File: config.mk
export PLATFORM = asap7
export DESIGN_NAME = branch_predictor
export DESIGN_NICKNAME = d
export VERILOG_FILES = /design/src/rtl/branch_predictor.sv
export SDC_FILE = /design/constraint.sdc
export NUM_CORES = 2
export LEC_CHECK = 0
export BUFFER_PORTS_ARGS = -buffer_cell BUFx4_ASAP7_75t_R
export CELL_PAD_IN_SITES_DETAIL_PLACEMENT = 0
export CELL_PAD_IN_SITES_GLOBAL_PLACEMENT = 1
export CORE_ASPECT_RATIO = 1.5
export CORE_MARGIN = 1
export CORE_UTILIZATION = 40
export CORNER = BC
export DETAILED_ROUTE_END_ITERATION = 8
export PLACE_DENSITY_LB_ADDON = 0.1
export SYNTH_ARGS = -nofsm -noshare
export SYNTH_HDL_FRONTEND = slang
export SYNTH_SLANG_ARGS = --single-unit
File: constraint.sdc
# times in ps, capacitances in fF
create_clock -name clk -period 6340 [get_ports clk]
set_input_delay 951 -clock clk [delete_from_list [all_inputs] [get_ports clk]]
set_output_delay 951 -clock clk [all_outputs]
set_load 1 [all_outputs]
File: src/rtl/branch_predictor.sv
// Fetch-stage bimodal/gshare direction predictor with a direct-mapped BTB.
// Latency: prediction is combinational (0 cycles); training lands 1 cycle after u_valid.
// Backpressure: none; one update per cycle is always accepted, fetch stalls just repeat the lookup.
//
// Ports:
//   clk, reset       - rising-edge clock, asynchronous active-high reset
//   f_pc             - fetch PC being looked up
//   p_branch         - predicted taken (requires a BTB hit)
//   p_pc_branch      - predicted next PC (BTB target when taken, else f_pc+4)
//   p_pcplus4        - f_pc+4, modulo 2^64
//   p_idx            - BHT index used; returned later as u_idx
//   u_valid/u_pc/u_taken/u_is_jump/u_target/u_idx - resolution update from execute
//
// Optional feature: define BRANCH_PRED_GSHARE_EN to XOR a non-speculative
// global history register into the BHT lookup index.
module branch_predictor #(
  parameter int BHT_BITS = 6,
  parameter int BTB_BITS = 4
) (
  input  logic                clk,
  input  logic                reset,
  input  logic [63:0]         f_pc,
  output logic                p_branch,
  output logic [63:0]         p_pc_branch,
  output logic [63:0]         p_pcplus4,
  output logic [BHT_BITS-1:0] p_idx,
  input  logic                u_valid,
  input  logic [63:0]         u_pc,
  input  logic                u_taken,
  input  logic                u_is_jump,
  input  logic [63:0]         u_target,
  input  logic [BHT_BITS-1:0] u_idx
);

  localparam int BHT_N = 1 << BHT_BITS;
  localparam int BTB_N = 1 << BTB_BITS;
  localparam int TAG_W = 64 - BTB_BITS - 2;

  typedef struct packed {
    logic             vld;
    logic [TAG_W-1:0] tag;
    logic             is_jump;
    logic [63:0]      tgt;
  } btb_entry_t;

  logic [1:0]  bht_q [BHT_N];
  logic [1:0]  bht_d [BHT_N];
  btb_entry_t  btb_q [BTB_N];
  btb_entry_t  btb_d [BTB_N];

  // Word-offset bits of the PCs never select anything.
  logic unused_pc_bits;
  assign unused_pc_bits = ^{f_pc[1:0], u_pc[1:0]};

  // ---------------- lookup ----------------
  logic [BTB_BITS-1:0] f_btb_idx;
  logic [TAG_W-1:0]    f_tag;
  btb_entry_t          f_entry;
  logic                f_hit;

  assign f_btb_idx = f_pc[BTB_BITS+1:2];
  assign f_tag     = f_pc[63:BTB_BITS+2];
  assign f_entry   = btb_q[f_btb_idx];
  assign f_hit     = f_entry.vld && (f_entry.tag == f_tag);

`ifdef BRANCH_PRED_GSHARE_EN
  logic [BHT_BITS-1:0] ghr_q;
  logic [BHT_BITS-1:0] ghr_d;
  assign p_idx = f_pc[BHT_BITS+1:2] ^ ghr_q;
`else
  assign p_idx = f_pc[BHT_BITS+1:2];
`endif

  // A miss in the BTB forces not-taken: without a target there is nowhere to go.
  assign p_pcplus4   = f_pc + 64'd4;
  assign p_branch    = f_hit && (f_entry.is_jump || bht_q[p_idx][1]);
  assign p_pc_branch = p_branch ? f_entry.tgt : p_pcplus4;

  // ---------------- training ----------------
  logic [BTB_BITS-1:0] u_btb_idx;
  assign u_btb_idx = u_pc[BTB_BITS+1:2];

  always_comb begin
    bht_d = bht_q;
    btb_d = btb_q;
`ifdef BRANCH_PRED_GSHARE_EN
    ghr_d = ghr_q;
`endif
    if (u_valid) begin
      // Conditional branches train the counter at the index captured at fetch,
      // so the update hits the same entry the prediction used.
      if (!u_is_jump) begin
        if (u_taken && (bht_q[u_idx] != 2'b11)) begin
          bht_d[u_idx] = bht_q[u_idx] + 2'd1;
        end else if (!u_taken && (bht_q[u_idx] != 2'b00)) begin
          bht_d[u_idx] = bht_q[u_idx] - 2'd1;
        end
`ifdef BRANCH_PRED_GSHARE_EN
        ghr_d = {ghr_q[BHT_BITS-2:0], u_taken};
`endif
      end
      // Taken outcomes always (re)allocate; not-taken leaves the BTB alone.
      if (u_taken) begin
        btb_d[u_btb_idx] = '{vld:     1'b1,
                             tag:     u_pc[63:BTB_BITS+2],
                             is_jump: u_is_jump,
                             tgt:     u_target};
      end
    end
  end

  always_ff @(posedge clk or posedge reset) begin
    if (reset) begin
      for (int i = 0; i < BHT_N; i++) bht_q[i] <= 2'b01;
      for (int i = 0; i < BTB_N; i++) btb_q[i] <= '0;
`ifdef BRANCH_PRED_GSHARE_EN
      ghr_q <= '0;
`endif
    end else begin
      bht_q <= bht_d;
      btb_q <= btb_d;
`ifdef BRANCH_PRED_GSHARE_EN
      ghr_q <= ghr_d;
`endif
    end
  end

endmodule
After elaboration in Yosys (flattened, before gate mapping). Cells that the tools add are included.

Bitwise logic cells: 5. Add/subtract/negate cells: 3. Eq/ne operators: 2. Magnitude comparators: 6. Multiplexer cells: 19. Reduce and logical (&&, ||, !) cells: 12.

Operators by type and width (number): $bwmux 1984 (1); $bmux 124 s4 (1); $demux 124 s4 (1); $mux 124 (3); $bwmux 128 (2); $mux 128 (2); $add 64x3->64 const B (1); $mux 64 (1); $eq 58x58->1 (1); $bmux 2 s6 (2); $ge 7x7->1 const B (2); $not 6->7 (2); $demux 2 s6 (1); $ge 5x5->1 const B (2); $mux 2 (5); $not 4->5 (2); $lt 7x1->1 const B (1); $logic_and 1x1->1 (6); $lt 5x1->1 const B (1); $reduce_bool 2->1 (2); $reduce_and 3->1 (1); $add 2x1->2 const B (1); $ne 2x2->1 const B (1); $reduce_and 2->1 (1); 4 further kinds (4).

Output and inout bits: 135. Input port bits: 203. Register bits after elaboration: 2112.

Depth between registers and ports, before layout.
Depth in word-level cells: 8. Mapped depth: 17. Gate-level depth less buffers: 10.

Worst setup path before layout. OpenSTA, ideal clock, no wires.

Path type: in2out. From: in f_pc[2]. To: out p_pc_branch[10]. Slack: 4126.4 ps. Stages on the path: 16. Buffers on the path: 6. Arrival: 1262.6 ps. Path through: BUFx4f > BUFx3 > BUFx2 > BUFx3 > AND2x2 > AO21x1 > AOI22x1 > AO32x1 > AOI22x1 > AND5x1 > AND5x1 > AND3x1 > BUFx3 > BUFx2 > AO21x1 > OA21x2.

Cells in the longest elaborated chain, start to end: 8. Elaborated cells on any way between the ends: 14. Classes of those cells: 1 x add/sub; 1 x eq/ne; 7 x mux; 2 x bitwise; 3 x reduce/logical.

Ends and longest elaborated chain: start, declared (RTL line 22) `input logic [63:0] f_pc,`; $not 4->5 (not written as such) (RTL line 63) `assign f_entry = btb_q[f_btb_idx];`; $bmux 124 s4 (RTL line 63); $mux 124 (not written as such) (2 in series) (RTL line 63); $eq 58x58->1 (RTL line 64) `assign f_hit = f_entry.vld && (f_entry.tag == f_tag);`; $logic_and 1x1->1 (RTL line 64); $logic_and 1x1->1 (RTL line 76) `assign p_branch = f_hit && (f_entry.is_jump || bht_q[p_idx][1]);`; $mux 64 (*) (RTL line 77) `assign p_pc_branch = p_branch ? f_entry.tgt : p_pcplus4;`; end, declared (RTL line 24) `output logic [63:0] p_pc_branch,`.

Mark *: on every way between the ends. The rest lies on a longest branch, timed or not. The select of a mux whose other input is x is not followed.

Final worst setup path.
From: in f_pc[4]. To: out p_pc_branch[39].

Same word-level chain as after synthesis.

==> flow_summary_export.csv <==
group,metric,value,unit
timing,max_clock_freq,380.9,MHz
die,die_width,54.89,µm
drt,wl_m2,18600,µm
clocking,clkSlewWorstSetupHoldPaths,14,ps
clocking,h-tree-depth,3,
power_and_ir_drop,leakage,953.7,nW
clocking,cts_root_buffer,"BUFx16f",
clocking,cts_resized,0,
clocking,holdBufCountCts,0,
placement,port_buffers,335,
logic_synthesis,mappedNetlistArea,0.001679,mm²
clocking,insertion_delay,100,ps
worst_hold_path,min_path_type,"flop to flop",
drt,wire_per_inst,3.556,µm
run,drv.max_cap_violation_count,0,
die,io_pins,338,
die,core_area,0.004182,mm²
drt,wl,51100,µm
die,start_util,40.14,%
global_route,grt_pass1_vias,106000,
layout,final_area,0.001830,mm²
die,die_h,81.34,µm
clocking,clockBufferDepth,3,
drt,drcViolationCount,0,
drt,final_antenna_net_count,0,
power_and_ir_drop,power,1.516,mW
logic_synthesis,ys_seq_area_share,47.69,%
worst_setup_path,end_kind,"primary output",
drt,drt_iter0_markers,3092,
drt,via_per_inst,8.453,
timing,tightest_slew,435.8,ps
clocking,cts_sinks,2112,
logic_synthesis,ys_seq_elements,2112,
placement,gp_congestion,0.5797,
global_route,grt-ovfl-total,0,
layout,final_common_cell,"NAND2x1",
logic_synthesis,avgSynthCellArea,0.1424,µm²
drt,vias,121500,
worst_hold_path,holdPathStages,1,
clocking,cts_made_buffers,108,
layout,n_fill_cell,20660,
worst_setup_path,r2r_cells,10,
clocking,cts_tree,"done",
timing,finClkSkew,12.67,ps
die,die_area,0.004465,mm²
placement,dp_hpwl,30040,µm
layout,nNetsFinal,13610,
timing,slew_viol_final,115,
layout,diodes,0,
worst_setup_path,crit_path_start_kind,"input pin",
global_route,track_usage,13.28,%
drt,dr.pass1.iters,5,
worst_setup_path,crit_type,"input pin to primary output",
worst_setup_path,critPathArrivalTime,1675,ps
worst_setup_path,path_max_fanout,85,
timing,layout_min_cycle_time,2626,ps
timing,rsz0062_at_grt,"false",
drt,m3WireLength,25950,µm
global_route,grt_pass1_wl,71970,µm
drt,dr_wl_m4,5631,µm
die,rows,293,
timing,slew_headroom,-36.18,%
logic_synthesis,ys_types,44,
layout,layout_common_cells,"NAND2x1, OA21x2, DFFASRHQNx1, TIEHIx1, INVx1",
layout,drive_gt1_share,30.52,%
placement,post_dp_cell_area,0.001769,mm²
layout,syn_to_final_growth,9.027,%
run_status,status,"finished with violations",
logic_synthesis,synth_flop_cell,"DFFASRHQNx1",
logic_synthesis,syn_inst,11790,
global_route,grt_max_degree,156,
power_and_ir_drop,irDropWorstVdd,0.4211,mV
timing,hold_viol_final,0,
logic_synthesis,yosys_warnings,1,
timing,timing.final.crit_share,41.41,%
worst_setup_path,crit_required,5389,ps
timing,finalSetupViolations,0,
timing,fin_tns_setup,0,ps
power_and_ir_drop,p_per_area,828.2,mW/mm²
run_status,failed_checks,"slew limit",
logic_synthesis,async_reset_ff_share,100.0,%
clocking,postCtsSetupRepairBufs,0,
==> state kept, by name, indices dropped and copies added, names as in the netlist <==
| name | count |
|---|---|
| bht_q | 128 |
| btb_q | 1984 |
==> path summary, 6_finish.rpt <==
path	startpoint	end	slack (ps)
max	f_pc[4]	p_pc_branch[39]	3714
min	btb_q[1983]	btb_q[1983]	38
max reg2reg	bht_q[0]	bht_q[113]	5865
min reg2reg	btb_q[1983]	btb_q[1983]	38
max in group asynchronous	reset	bht_q[84]	5002
min in group asynchronous	reset	btb_q[272]	870
==> area by class of cell <==
type | instances | area [µm²] | share of cell area, %
clock inverters | 45 | 5.147 | 0.2812
inverters | 854 | 37.54 | 2.051
well taps | 881 | 25.69 | 1.404
multi-input cells | 7719 | 760.8 | 41.57
clock buffers | 153 | 55.20 | 3.016
repair buffers | 496 | 52.78 | 2.884
flip-flops and latches | 2112 | 800.6 | 43.74
tie cells | 2112 | 92.38 | 5.047
==> cells in the mapped netlist (all sizes together) (21+ instances only) <==
library cell / n / share of area, %
AND3: 194 / 1.0
XOR2: 21 / 0.20
NAND2: 2609 / 14
AOI22: 38 / 0.33
OR3: 269 / 1.4
AND5: 28 / 0.25
OR4: 28 / 0.17
OR2: 92 / 0.48
INV: 854 / 2.2
OA21: 2160 / 13
BUF: 1106 / 4.8
NOR2: 36 / 0.19
AND2: 176 / 0.92
AOI21: 81 / 0.56
OA33: 40 / 0.35
XNOR2: 50 / 0.48
AO33: 31 / 0.27
OA211: 790 / 5.5
OAI21: 146 / 1.0
AO21: 766 / 4.0
DFFASRHQN: 2112 / 48
AND4: 42 / 0.26
==> power by group <==
part | switching [mW] | total [mW] | internal, mW
clock | 0.188 | 0.455 | 0.266
combinational | 0.172 | 0.394 | 0.221
sequential | 0.0700 | 0.667 | 0.596
total | 0.431 | 1.52 | 1.08
==> layer usage <==
| layer | track usage [%] | up-vias | share of wire (%) |
|---|---|---|---|
| M1 | - | 40680 | - |
| M2 | 30.69 | 72730 | 36 |
| M3 | 28.47 | 7659 | 51 |
| M4 | 3.917 | 419 | 11 |
| M5 | 1.657 | 8 | 1.8 |
| M6 | 0 | 0 | 0.018 |
| M7 | 0 | - | 0 |
==> critical path, stage by stage <==
cell and delay, ps:
BUFx5 19, INVx3 17, BUFx6f 32, BUFx6f 52
OA211x2 85, OA33x2 32, AND3x1 17, AOI21x1 11
AND5x1 28, AND4x1 26, AND4x2 36, BUFx3 59
AO21x1 25, OA21x2 17, BUFx4 18
==> kinds of logic (layout without fill, tap and decap cells) <==
logic type | Yosys count | after routing | synth area share [%]
compound gates | 4157 | 4157 | 26.16
xor+xnor | 71 | 71 | 0.6801
buf+inv | 1960 | 1548 | 7.053
flops | 2112 | 2112 | 47.69
other cells | 1 | 2112 | 0.002606
simple gates | 3491 | 3491 | 18.41
==> stage by stage <==
stage | instances | hold WS, ps | setup WS, ps | util [%]
2_1_floorplan | 13900 | 36.03 | 2619 | -
3_3_place_gp | 14170 | 37.21 | 3798 | 42.30
3_5_place_dp | 14170 | 37.21 | 3802 | 42.30
4_1_cts | 14370 | 37.76 | 3799 | 43.74
5_1_grt | 14370 | 39.15 | 3703 | 43.76
6_report | 14370 | 37.81 | 3714 | 43.76
Note: power is estimated with default switching activity, not from simulation.
